$ cat config.mk
export PLATFORM = ihp-sg13g2
export DESIGN_NAME = fsm_check_seq
export DESIGN_NICKNAME = d
export VERILOG_FILES = /design/src/rtl/fsm_check_seq.sv
export SDC_FILE = /design/constraint.sdc
export NUM_CORES = 1
export LEC_CHECK = 0
export ABC_AREA = 1
export CAP_MARGIN = 20
export CORE_ASPECT_RATIO = 0.9
export CORE_MARGIN = 20
export CORE_UTILIZATION = 52
export DETAILED_ROUTE_END_ITERATION = 8
export DONT_BUFFER_PORTS = 1
export MAX_ROUTING_LAYER = Metal4
export PLACE_DENSITY = 0.74
export SKIP_LAST_GASP = 1
export SYNTH_ARGS = -nofsm -noshare
export SYNTH_HDL_FRONTEND = slang
export SYNTH_SLANG_ARGS = --single-unit
$ cat constraint.sdc
create_clock -name clk -period 2.1 [get_ports clk]
set_clock_uncertainty 0.2 [all_clocks]
set_input_delay 0.315 -clock clk [delete_from_list [all_inputs] [get_ports clk]]
set_output_delay 0.315 -clock clk [all_outputs]
set_load 0.1 [all_outputs]
$ cat src/rtl/fsm_check_seq.sv
// fsm_check_seq: step sequencer that qualifies an attached 2/4/5/6/7 state
// machine against a built-in golden transition model.
//
// Ports:
//   clk, reset       clock (rising edge), asynchronous active-low reset
//   start            run request, sampled in IDLE only
//   pattern, len     'a' bit sequence (bit 0 first) and step count, captured
//                    on start; len is clamped to PAT_W
//   dut_state        current state returned by the machine under test
//   dut_a, dut_en    'a' input and one-step-per-cycle enable to the machine
//   dut_res_n        active-low reset to the machine (flop, resets to 0)
//   busy, done       run in progress / one-cycle end-of-run pulse
//   pass             last run had zero mismatches
//   err_count        mismatches in the last run (saturating)
//   err_step         check index of the first mismatch
//
// Build option: define FSM_CHECK_STOP_ON_ERR_EN to end a run at the first
// mismatch; left undefined, every run executes all len steps.
module fsm_check_seq #(
  parameter int unsigned PAT_W = 16,
  parameter int unsigned CNT_W = 5
) (
  input  logic             clk,
  input  logic             reset,
  input  logic             start,
  input  logic [PAT_W-1:0] pattern,
  input  logic [CNT_W-1:0] len,
  input  logic [2:0]       dut_state,
  output logic             dut_a,
  output logic             dut_en,
  output logic             dut_res_n,
  output logic             busy,
  output logic             done,
  output logic             pass,
  output logic [CNT_W-1:0] err_count,
  output logic [CNT_W-1:0] err_step
);

  localparam int unsigned      IDX_W   = (PAT_W > 1) ? $clog2(PAT_W) : 1;
  localparam logic [CNT_W-1:0] LEN_MAX = CNT_W'(PAT_W);
  localparam logic [CNT_W-1:0] CNT_SAT = {CNT_W{1'b1}};
  localparam logic [2:0]       G_INIT  = 3'd2;

  typedef enum logic [2:0] {
    S_IDLE,
    S_INIT,
    S_CHK,
    S_STEP,
    S_FIN
  } state_t;

  state_t           state_q, state_d;
  logic [PAT_W-1:0] pat_q;
  logic [CNT_W-1:0] len_q;
  logic [CNT_W-1:0] idx_q;
  logic [2:0]       g_q;
  logic             cur_a_c;
  logic             mismatch_c;

  // Golden transition model; unused codes hold.
  function automatic logic [2:0] gold_next(input logic [2:0] s, input logic a);
    logic [2:0] n;
    n = s;
    case (s)
      3'd2:    n = 3'd6;
      3'd7:    n = 3'd5;
      3'd5:    n = 3'd4;
      3'd4:    n = a ? 3'd6 : 3'd2;
      3'd6:    n = a ? 3'd7 : 3'd5;
      default: n = s;
    endcase
    return n;
  endfunction

  assign cur_a_c    = pat_q[idx_q[IDX_W-1:0]];
  assign mismatch_c = (dut_state != g_q);

  // State register.
  always_ff @(posedge clk or negedge reset) begin
    if (!reset) state_q <= S_IDLE;
    else        state_q <= state_d;
  end

  // Next-state and state-decoded outputs.
  always_comb begin
    state_d = state_q;
    busy    = 1'b0;
    done    = 1'b0;
    dut_en  = 1'b0;
    dut_a   = 1'b0;
    case (state_q)
      S_IDLE: if (start) state_d = S_INIT;
      S_INIT: begin
        busy    = 1'b1;
        state_d = S_CHK;
      end
      S_CHK: begin
        busy = 1'b1;
`ifdef FSM_CHECK_STOP_ON_ERR_EN
        if (mismatch_c || idx_q == len_q) state_d = S_FIN;
        else                              state_d = S_STEP;
`else
        if (idx_q == len_q) state_d = S_FIN;
        else                state_d = S_STEP;
`endif
      end
      S_STEP: begin
        busy    = 1'b1;
        dut_en  = 1'b1;
        dut_a   = cur_a_c;
        state_d = S_CHK;
      end
      S_FIN: begin
        done    = 1'b1;
        state_d = S_IDLE;
      end
      default: state_d = S_IDLE;
    endcase
  end

  // Run capture, golden model, error bookkeeping and machine reset.
  always_ff @(posedge clk or negedge reset) begin
    if (!reset) begin
      dut_res_n <= 1'b0;
      pat_q     <= '0;
      len_q     <= '0;
      idx_q     <= '0;
      g_q       <= '0;
      pass      <= 1'b0;
      err_count <= '0;
      err_step  <= '0;
    end else begin
      // Machine is held in reset for exactly the INIT cycle.
      dut_res_n <= (state_d != S_INIT);
      case (state_q)
        S_IDLE: begin
          if (start) begin
            pat_q     <= pattern;
            len_q     <= (len > LEN_MAX) ? LEN_MAX : len;
            idx_q     <= '0;
            err_count <= '0;
            err_step  <= '0;
          end
        end
        S_INIT: g_q <= G_INIT;
        S_CHK: begin
          if (mismatch_c) begin
            if (err_count != CNT_SAT) err_count <= err_count + CNT_W'(1);
            if (err_count == '0)      err_step  <= idx_q;
          end
        end
        S_STEP: begin
          g_q   <= gold_next(g_q, cur_a_c);
          idx_q <= idx_q + CNT_W'(1);
        end
        S_FIN: pass <= (err_count == '0);
        default: ;
      endcase
    end
  end

endmodule

* Yosys cells after proc, flatten, opt, wreduce, memory -nomap -nowiden *
Index checks and enable logic that the tools add are counted.

cells by class
  add/sub/neg operators = 2
  multipliers = 0
  div/mod/pow operators = 0
  $lt $le $gt $ge = 2
  eq/ne operators = 18
  shift-type cells = 0
  multiplexer cells = 22
  bitwise operators = 0
  reduce and logical (&&, ||, !) cells = 12

operator list
  cell                                                   count
  2-to-1 mux 5 bit                                       6
  case mux 5 bit (2 select lines)                        3
  equality test 3 bit, second input constant             5
  case mux 3 bit (5 select lines)                        1
  adder 5 x 1 -> 5 bit, second input constant            2
  equality test 3 x 2 -> 1 bit, second input constant    3
  2-to-1 mux 3 bit                                       3
  case mux 3 bit (3 select lines)                        1
  inequality test 2 bit, second input constant           4
  AND reduction 4 bit                                    2
  inequality test 6 x 1 -> 1 bit, second input constant  1
  case mux 3 bit (2 select lines)                        1
  AND reduction 2 bit                                    3
  nonzero test 2 bit                                     3
  equality test 5 bit                                    1
  greater-than comparator 5 bit, second input constant   1
  logical NOT 5 bit                                      1
  < comparator 4 x 5 -> 1 bit, second input constant     1
  2-to-1 mux 1 bit                                       5
  inequality test 5 bit, second input constant           1
  binary-select mux 1 bit (select 4 bit)                 1
  equality test 3 x 1 -> 1 bit, second input constant    1
  logical NOT 3 bit                                      1
  inequality test 3 x 1 -> 1 bit, second input constant  1
  4 further kinds                                        4

word-level totals
  register bits = 44
  latch bits = 0
  RAM bits = 0
  memory bits (read-only) = 0
  logic and storage cells = 65
  memories = 0

* Longest topological paths before layout *
Gate-level depths: netlist (run 1).

  depth in word-level cells = 5
  depth in mapped cells = 10

* Worst setup path after synthesis (run 1) *
OpenSTA, ideal clock, no wires.

  kind = reg2out
  start = register state_q[0]
  end = output dut_a
  data arrival time = 1292 ps
  path slack = 293 ps
  cell stages (with the launch flop) = 7
  path buffers = 0
  cell sequence = dfrbpq_1 -> inv_4 -> nor2_1 -> nand2_1 -> inv_1 -> nand2_1 -> inv_1

between the ends
  word-level cells in the longest chain between the ends = 2

ends and longest elaborated chain
  what                          RTL line  text
  from (decl)                   52        state_t state_q, state_d;
  from (signal assigned)        81        else state_q <= state_d;
  equality test 3 x 2 -> 1 bit  91        case (state_q)
  2-to-1 mux 1 bit              91
  to (decl)                     29        output logic dut_a,

Every way passes these cells.

* Worst setup path after layout (run 1) *
  start = register idx_q[2]
  end = output dut_a

between the ends
  word-level cells in the longest chain between the ends = 3

ends and longest elaborated chain
  what                                    RTL line  text
  from (decl)                             55        logic [CNT_W-1:0] idx_q;
  from (signal assigned)                  154       idx_q <= idx_q + CNT_W'(1);
  binary-select mux 1 bit (select 4 bit)  75        assign cur_a_c = pat_q[idx_q[IDX_W-1:0]];
  2-to-1 mux 1 bit (implied by the code)  75
  2-to-1 mux 1 bit                        91

Every way passes these cells. The select of a mux whose other input is x is not followed.

==> flow_metrics.py, run 1 <==
metrics = {
    "floorplanning": {
        "die_w_um": 133,
        "start_util": 0.549,
        "nWellTaps": 0,
        "row_count": 21,
        "die_h_um": 123,
        "io_pins": 43,
        "dieArea_mm2": 0.0164,
        "coreArea_mm2": 0.00732,
    },
    "power_and_ir_drop": {
        "internal_power_mw": 2.11,
        "power_leakage_nw": 198,
        "clock_power_share": 0.109,
        "p_sw_mw": 1.09,
        "power_density_mw_per_mm2": 709,
        "seqPwrFrac": 0.577,
        "power.share.switching": 0.342,
        "ir_drop_mv": 7.20,
        "comb_power_share": 0.314,
    },
    "global_route": {
        "antenna_found_initial": 0,
        "grt-ovfl-total": 0,
        "grt_max_degree": 34,
        "grt_pass1_vias": 1666,
        "grt_usage": 0.0813,
        "grt_pass1_wl_um": 10500,
    },
    "clock_network": {
        "htreeDepth": 3,
        "cts_tree": "done",
        "cts.clk_slew.worst_paths_ns": 0.05,
        "clkSinkCount": 44,
        "cts_root_buf": "buf_4",
        "cts_buffer_depth": 2,
        "clk_latency_ns": 0.23,
        "cts_buffers": 9,
    },
    "synthesis": {
        "synth_nets": 278,
        "synth_xor_area_frac": 0.0217,
        "synth_seq_cells": 44,
        "synth_compound_area_frac": 0.0610,
        "ys_warn_count": 1,
        "yosys.area_share.simple": 0.250,
        "synth_cell_types": 25,
        "synth_area_mm2": 0.00401,
        "synthMuxAreaShare": 0.0678,
        "ys_seq_area_frac": 0.537,
        "synth_comb_area_leader": "simple AND/OR/NAND/NOR gates",
        "synthCells": 251,
        "synth.avg_cell_area_um2": 16.0,
    },
    "cells_and_area": {
        "layout_commonest_cell": "nand2_1",
        "diodes": 0,
        "nFillCells": 393,
        "drive_gt1_frac": 0.0680,
        "fin_util": 0.617,
        "num-nets-final": 319,
        "final_cell_mix": "59 x nand2_1, 44 x dfrbpq_1, 29 x inv_1",
        "syn_to_final_growth_pct": 12.5,
    },
    "timing": {
        "max-slew-margin-rel": 0.819,
        "slew_viol_final": 0,
        "setup_tns_ns": 0,
        "setup_violations": 0,
        "timing.final.crit_share": 0.897,
        "rsz0062_at_grt": "false",
        "hold_ws_ns": -0.00816,
        "fmax_mhz": 531,
        "worstMarginPinSlew_ns": 0.455,
        "finalHoldViolCount": 26,
        "drv_fanout": 0,
        "min_period_ns": 1.88,
    },
    "min_path": {
        "hold_class": "in -> async",
    },
    "critical_path": {
        "start_kind": "register",
        "critPathArrivalTime_ns": 1.37,
        "critPathMaxFanout": 7,
        "cp-end-kind": "output pin",
        "crit_type": "reg -> out",
        "crit_required_ns": 1.58,
    },
    "run_status": {
        "violations": "hold timing",
        "status": "finished, violations left",
    },
    "detailed_routing": {
        "first_iter_violations": 64,
        "ant_nets": 0,
        "metal3_length_um": 3050,
        "viasPerCell": 5.62,
        "wire_per_inst_um": 23.0,
        "drc": 0,
        "num_vias": 1651,
        "metal4_length_um": 49,
        "wl_metal2_um": 3670,
        "first_pass_iters": 4,
        "topRoutingLayerUsed": "Metal4",
        "wl_um": 6770,
    },
    "placed_design": {
        "hpwl_um": 5030,
        "io_buffers": 0,
        "place.gp.congestion": 0.613,
    },
    "run": {
        "maxCapViolCount": 0,
    },
}
## state kept, by name, indices dropped and copies added, names as in the netlist
name	count
len_q	5
pat_q	16
err_step	5
idx_q	5
dut_res_n	1
state_q	3
pass	1
err_count	5
g_q	3
## cells in the mapped netlist
master    instances  area (µm²)
a21oi_1           9        81.6
a221oi_1          1        14.5
a22oi_1           2        21.7
buf_1             3        21.8
buf_4             1        14.5
buf_8             2        47.2
dfrbpq_1         44        2160
inv_1            25         136
inv_2             1        7.26
inv_4             2        21.8
mux2_1           15         272
nand2_1          59         428
nand2_2           3        32.7
nand2b_1          1        9.07
nand3_1          20         181
nand3b_1          1        12.7
nand4_1           1        10.9
nor2_1           27         196
nor2_2            2        21.8
nor2b_1           4        36.3
nor2b_2           1        12.7
nor3_1            7        63.5
o21ai_1          14         127
xnor2_1           2        29.0
xor2_1            4        58.1
## cells by family after synthesis
family,Yosys count
simple gates,126
flops,44
buf+inv,34
compound gates,26
mux,15
xor+xnor,6
## worst max-delay path, cell delays in order, from the launching register on
cell and delay (ns):
dfrbpq_1 0.23, inv_1 0.12, buf_1 0.16, nand2_1 0.07, nand2_1 0.04, nor2_1 0.03, nor2_1 0.06, nand3_1 0.07
nand2_1 0.07, nand2_1 0.07, inv_1 0.04, buf_4 0.16
## cell type report
type | instances | area (µm²) | area share
multi-input cells | 173 | 1610 | 0.356
repair buffers | 36 | 434 | 0.0960
clock inverters | 4 | 21.8 | 0.00482
clock buffers | 9 | 131 | 0.0289
flip-flops and latches | 44 | 2160 | 0.477
inverters | 28 | 165 | 0.0366
## metrics by stage
step / instance area [µm²] / total power [mW] / setup slack [ns] / cells
5_1_grt: 4520 / 3.38 / 0.0441 / 294
3_3_place_gp: 4060 / 2.83 / 0.539 / 261
4_1_cts: 4310 / 3.20 / 0.216 / 280
2_1_floorplan: 4010 / 2.64 / 0.293 / 251
6_report: 4520 / 3.20 / 0.217 / 294
3_5_place_dp: 4060 / 2.84 / 0.478 / 261
## path summary, 6_finish.rpt
check	start	end	slack [ns]	depth (start not counted)
min reg2reg	len_q[4]$_DFFE_PN0P_	len_q[4]$_DFFE_PN0P_	0.11	2
max reg2reg	state_q[1]$_DFF_PN0_	pat_q[13]$_DFFE_PN0P_	0.56	6
min in group clk	pattern[9]	pat_q[9]$_DFFE_PN0P_	0.01	1
max	idx_q[2]$_DFFE_PN0P_	dut_a	0.22	11
max in group asynchronous	reset	err_count[0]$_DFFE_PN0P_	1.07	2
min	reset	pat_q[8]$_DFFE_PN0P_	-0.008	0
## what timing repair did
| action | in CTS | in global routing |
|---|---|---|
| hold buffers | 6 | 12 |
| gates resized for setup | 0 | 0 |
| setup buffers | 0 | 0 |
| endpoints found under the setup margin | 0 | 0 |
| hold endpoints to repair | 17 | 12 |
## power groups by stage
stage | registers, mW | logic (mW) | clock network, mW
floorplan | 1.87 | 0.773 | 0
global placement | 1.86 | 0.963 | 0
detailed placement | 1.86 | 0.980 | 0
CTS | 1.85 | 0.992 | 0.358
global route | 1.88 | 1.11 | 0.385
finish | 1.85 | 1.00 | 0.350
## layer usage
metal   track usage  vias up
Metal1            -      930
Metal2        0.148      709
Metal3       0.0923       12
Metal4            0        0
Metal5            -        -
Note: power is estimated with default switching activity, not from simulation.
==> run 2: changes to the inputs <==
--- a/config.mk
+++ b/config.mk
@@ -7,13 +7,16 @@
 export LEC_CHECK = 0
 export ABC_AREA = 1
 export CAP_MARGIN = 20
+export CELL_PAD_IN_SITES_DETAIL_PLACEMENT = 1
+export CELL_PAD_IN_SITES_GLOBAL_PLACEMENT = 1
 export CORE_ASPECT_RATIO = 0.9
 export CORE_MARGIN = 20
 export CORE_UTILIZATION = 52
 export DETAILED_ROUTE_END_ITERATION = 8
 export DONT_BUFFER_PORTS = 1
 export MAX_ROUTING_LAYER = Metal4
-export PLACE_DENSITY = 0.74
+export PLACE_DENSITY = 0.9
+export SKIP_CTS_REPAIR_TIMING = 1
 export SKIP_LAST_GASP = 1
 export SYNTH_ARGS = -nofsm -noshare
 export SYNTH_HDL_FRONTEND = slang
==> run 2 against run 1 <==
  * The flow finishes with violations (fanout limit)
  * Routed wire length rose by 14%
  * Clock-buffer cell count did not move
  * Global-route usage rose by 0.80 points
  * Design area rose by 1.8%
  * Worst hold slack improved by 0.042 ns
  * Critical path type unchanged
==> flow_metrics.py, run 2 (synthesis gave the netlist of run 1 again) <==
metrics = {
    "run_status": {
        "status": "finished, violations left",
        "violations": "fanout limit",
    },
    "critical_path": {
        "crit_type": "reg -> out",
        "r2r_start": "state_q[1]$_DFF_PN0_",
        "start_kind": "register",
        "r2r_end": "err_count[4]$_DFFE_PN0P_",
        "crit_required_ns": 1.58,
        "cp-end-kind": "output pin",
        "critPathArrivalTime_ns": 1.41,
        "cp-endpoint": "dut_a",
        "r2r_cells": 7,
        "startpoint": "idx_q[2]$_DFFE_PN0P_",
        "critPathMaxFanout": 6,
        "r2r_slack_ns": 0.58,
    },
    "timing": {
        "setup_tns_ns": 0,
        "max-slew-margin-rel": 0.736,
        "drv_fanout": 1,
        "setup_violations": 0,
        "fmax_mhz": 520,
        "worstMarginPinSlew_ns": 0.661,
        "min_period_ns": 1.92,
        "rsz0062_at_grt": "false",
        "hold_ws_ns": 0.0341,
        "slew_viol_final": 0,
        "timing.final.crit_share": 0.916,
        "finalHoldViolCount": 0,
    },
    "cells_and_area": {
        "layout_commonest_cell": "nand2_1",
        "fin_util": 0.629,
        "finish.cell_count_without_fillers": 298,
        "num-nets-final": 323,
        "top_register": "pat_q",
        "final_cell_mix": "59 x nand2_1, 44 x dfrbpq_1, 29 x inv_1",
        "largest_reg_flops": 16,
        "drive_gt1_frac": 0.0671,
        "syn_to_final_growth_pct": 14.6,
        "diodes": 0,
    },
    "global_route": {
        "grt_pass1_wl_um": 11600,
        "antenna_found_initial": 0,
        "grt_pass1_vias": 1745,
        "grt_usage": 0.0894,
        "grt_max_degree": 45,
        "grt-ovfl-total": 0,
    },
    "power_and_ir_drop": {
        "ir_drop_mv": 5.16,
        "power_leakage_nw": 164,
        "power_density_mw_per_mm2": 707,
    },
    "detailed_routing": {
        "wl_um": 7730,
        "viasPerCell": 5.90,
        "first_pass_iters": 4,
        "metal4_length_um": 137,
        "ant_nets": 0,
        "metal3_length_um": 3280,
        "wire_per_inst_um": 25.9,
        "first_iter_violations": 90,
        "num_vias": 1758,
        "drc": 0,
        "wl_metal2_um": 4310,
    },
    "floorplanning": {
        "die_h_um": 123,
        "io_pins": 43,
        "start_util": 0.549,
        "nWellTaps": 0,
        "row_count": 21,
        "dieArea_mm2": 0.0164,
        "die_w_um": 133,
        "coreArea_mm2": 0.00732,
    },
    "clock_network": {
        "clkSinkCount": 44,
        "clk_latency_ns": 0.23,
        "cts_buffer_depth": 2,
        "cts_buffers": 9,
        "htreeDepth": 3,
        "cts.clk_slew.worst_paths_ns": 0.04,
        "cts_root_buf": "buf_4",
        "cts_tree": "done",
    },
    "placed_design": {
        "place_inst": 261,
        "place.gp.congestion": 0.600,
        "io_buffers": 0,
        "hpwl_um": 5570,
    },
    "run": {
        "maxCapViolCount": 0,
    },
    "min_path": {
        "hold-path-cell-count": 2,
        "hold_class": "in -> reg",
    },
}
## run 2: critical path: stages, from the launching register on
cell and delay [ns]:
dfrbpq_1 0.22, inv_1 0.13, buf_1 0.16, nand2_1 0.08
nand3_1 0.06, nand2_1 0.05, nor2b_1 0.06, nand2_1 0.06
nand2_1 0.07, nand2_1 0.08, inv_1 0.04, buf_4 0.16
## run 2: worst min path at each step
stage / startpoint / endpoint
6_report: len[4] / len_q[4]$_DFFE_PN0P_
5_1_grt: len[4] / len_q[4]$_DFFE_PN0P_
4_1_cts: pattern[3] / pat_q[3]$_DFFE_PN0P_
3_5_place_dp: pat_q[3]$_DFFE_PN0P_ / pat_q[3]$_DFFE_PN0P_
3_3_place_gp: len_q[4]$_DFFE_PN0P_ / len_q[4]$_DFFE_PN0P_
2_1_floorplan: len_q[4]$_DFFE_PN0P_ / len_q[4]$_DFFE_PN0P_
## run 2: routing by layer
layer | track usage | up-vias | share of wire
Metal1 | - | 939 | -
Metal2 | 0.170 | 792 | 0.56
Metal3 | 0.0960 | 27 | 0.42
Metal4 | 0 | 0 | 0.018
Metal5 | - | - | 0
## run 2: cell type report
class / count / area (µm²)
Fill cell: 476 / 2720
Sequential cell: 44 / 2160
Multi-Input combinational cell: 173 / 1610
Timing Repair Buffer: 40 / 517
Inverter: 28 / 165
Clock buffer: 9 / 131
Clock inverter: 4 / 21.8
## run 2: power by group
group	total (mW)	switching [mW]	internal (mW)
Sequential	1.85	0.274	1.57
Combinational	1.05	0.677	0.374
Clock	0.353	0.190	0.163
Total	3.25	1.14	2.11
## run 2: per-stage QoR
| step | setup WS [ns] | area, µm² | power (mW) |
|---|---|---|---|
| floorplan | 0.293 | 4010 | 2.64 |
| global placement | 0.533 | 4060 | 2.83 |
| detailed placement | 0.433 | 4060 | 2.88 |
| CTS | 0.165 | 4210 | 3.23 |
| global route | 0.0199 | 4600 | 3.44 |
| finish | 0.176 | 4600 | 3.25 |
==> run 3: changes to the inputs <==
--- a/config.mk
+++ b/config.mk
@@ -14,7 +14,6 @@
 export CORE_UTILIZATION = 52
 export DETAILED_ROUTE_END_ITERATION = 8
 export DONT_BUFFER_PORTS = 1
-export MAX_ROUTING_LAYER = Metal4
 export PLACE_DENSITY = 0.9
 export SKIP_CTS_REPAIR_TIMING = 1
 export SKIP_LAST_GASP = 1
==> run 3 against run 2 <==
  * Flip-flop and latch count did not move
  * Register-to-register slack got worse by 0.03 ns
  * Global-route usage fell by 2.5 points
  * Combinational power barely moved
  * The flow still finishes with violations (fanout limit)
  * Setup slack improved by 0.010 ns
  * Sequential share of layout area did not move
  * Design area did not move
  * Total power barely moved
  * Utilization did not move
  * Routed wire length fell by 0.21%
==> flow_metrics.py, run 3 (synthesis gave the netlist of run 1 again) <==
metrics = {
    "placed_design": {
        "hpwl_um": 5570,
        "place.gp.congestion": 0.487,
        "io_buffers": 0,
        "place_area_mm2": 0.00406,
    },
    "timing": {
        "slew_viol_final": 0,
        "max-slew-margin-rel": 0.816,
        "worstMarginPinSlew_ns": 0.462,
        "setup_violations": 0,
        "setup_tns_ns": 0,
        "drv_fanout": 2,
        "finalHoldViolCount": 0,
        "rsz0062_at_grt": "false",
        "min_period_ns": 1.91,
        "fmax_mhz": 523,
        "timing.final.crit_share": 0.911,
    },
    "run_status": {
        "status": "finished, violations left",
        "violations": "fanout limit",
    },
    "floorplanning": {
        "die_h_um": 123,
        "dieArea_mm2": 0.0164,
        "die_w_um": 133,
        "row_count": 21,
        "nWellTaps": 0,
        "start_util": 0.549,
        "coreArea_mm2": 0.00732,
        "io_pins": 43,
    },
    "power_and_ir_drop": {
        "internal_power_mw": 2.11,
        "finalPower_mw": 3.25,
        "power_leakage_nw": 164,
        "power_density_mw_per_mm2": 707,
        "ir_drop_mv": 5.13,
        "p_sw_mw": 1.14,
        "clock_power_share": 0.108,
        "seqPwrFrac": 0.568,
        "comb_power_share": 0.324,
        "power.share.switching": 0.351,
    },
    "detailed_routing": {
        "ant_nets": 0,
        "viasPerCell": 5.93,
        "num_vias": 1766,
        "wl_um": 7720,
        "first_pass_iters": 4,
        "first_iter_violations": 71,
        "wire_per_inst_um": 25.9,
        "drc": 0,
    },
    "cells_and_area": {
        "drive_gt1_frac": 0.0671,
        "ff_latch_area_mm2": 0.00216,
        "fin_util": 0.629,
        "final_cell_mix": "59 x nand2_1, 44 x dfrbpq_1, 29 x inv_1",
        "num-nets-final": 323,
        "fin_area_mm2": 0.00460,
        "syn_to_final_growth_pct": 14.6,
        "top_register": "pat_q",
        "nFillCells": 476,
        "diodes": 0,
        "largest_reg_flops": 16,
        "layout_commonest_cell": "nand2_1",
        "multi_input_area_mm2": 0.00161,
    },
    "critical_path": {
        "cp_slowest_cell": "dfrbpq_1",
        "critPathBufInv": 4,
        "crit_required_ns": 1.58,
        "cp_cell_sequence": "inv_1 -> buf_1 -> nand2_1 -> nand3_1 -> nand2_1 -> nor2b_1 -> nand2_1 -> nand2_1 -> nand2_1 -> inv_1 -> buf_4",
        "start_kind": "register",
        "critPathMaxFanout": 6,
        "crit_type": "reg -> out",
        "critPathArrivalTime_ns": 1.40,
        "cp-end-kind": "output pin",
        "path_common_cell": "nand2_1",
        "max_stage_delay_ns": 0.22,
        "cp_top_family": "buffers and inverters",
    },
    "min_path": {
        "hold_class": "in -> reg",
    },
    "clock_network": {
        "cts.clk_slew.worst_paths_ns": 0.04,
        "clkSinkCount": 44,
        "clk_latency_ns": 0.23,
        "cts_tree": "done",
        "htreeDepth": 3,
        "cts_root_buf": "buf_4",
        "cts_buffer_depth": 2,
        "cts_buffers": 9,
    },
    "run": {
        "maxCapViolCount": 0,
    },
    "global_route": {
        "antenna_found_initial": 0,
        "grt_pass1_wl_um": 11500,
        "grt_pass1_vias": 1736,
        "grt_usage": 0.0642,
        "grt_max_degree": 45,
        "grt-ovfl-total": 0,
    },
}
-- run 3: cell counts in the layout (fill, tap and decap cells not counted) --
No cell type changed its count.
-- run 3: worst register-to-register path: cells and delay by family (launching register included) --
| family | cells | stage delay [ns] |
|---|---|---|
| simple gates | 4 | 0.43 |
| buf+inv | 2 | 0.35 |
| flops | 1 | 0.23 |
| compound gates | 1 | 0.22 |
-- run 3: worst paths after layout --
kind | startpoint | endpoint | slack (ns) | cells after the start
min in group asynchronous | reset | pat_q[9]$_DFFE_PN0P_ | 0.53 | 1
setup reg to reg | state_q[1]$_DFF_PN0_ | err_count[4]$_DFFE_PN0P_ | 0.55 | 7
max in group asynchronous | reset | idx_q[3]$_DFFE_PN0P_ | 0.92 | 1
hold reg to reg | len_q[4]$_DFFE_PN0P_ | len_q[4]$_DFFE_PN0P_ | 0.11 | 2
setup / recovery | idx_q[2]$_DFFE_PN0P_ | dut_a | 0.19 | 11
hold / removal | len[4] | len_q[4]$_DFFE_PN0P_ | 0.04 | 2
-- run 3: metrics by stage --
| step | worst slack, ns | std cells | hold slack (ns) |
|---|---|---|---|
| 5_1_grt | 0.0193 | 298 | 0.0150 |
| 3_5_place_dp | 0.433 | 261 | 0.0975 |
| 2_1_floorplan | 0.293 | 251 | 0.0757 |
| 6_report | 0.186 | 298 | 0.0356 |
| 4_1_cts | 0.165 | 274 | -0.0356 |
| 3_3_place_gp | 0.533 | 261 | 0.0898 |
-- run 3: routing by layer --
metal,wire length [µm],vias up,global-route usage
Metal4,125,2,0
Metal5,4,-,0
Metal1,-,939,-
Metal2,4350,791,0.171
Metal3,3240,34,0.0949
-- run 3: final cells by class --
cell class                 instances  area share
clock buffer                       9      0.0284
timing repair buffer              40       0.112
inverter                          28      0.0359
multi-input combinational        173       0.350
sequential                        44       0.469
clock inverter                     4     0.00473
-- run 3: power by group through the flow --
| stage | clock [mW] | combinational, mW | sequential, mW |
|---|---|---|---|
| 2_1_floorplan | 0 | 0.773 | 1.87 |
| 3_3_place_gp | 0 | 0.966 | 1.86 |
| 3_5_place_dp | 0 | 1.01 | 1.86 |
| 4_1_cts | 0.363 | 1.01 | 1.85 |
| 5_1_grt | 0.397 | 1.17 | 1.88 |
| 6_report | 0.350 | 1.06 | 1.85 |
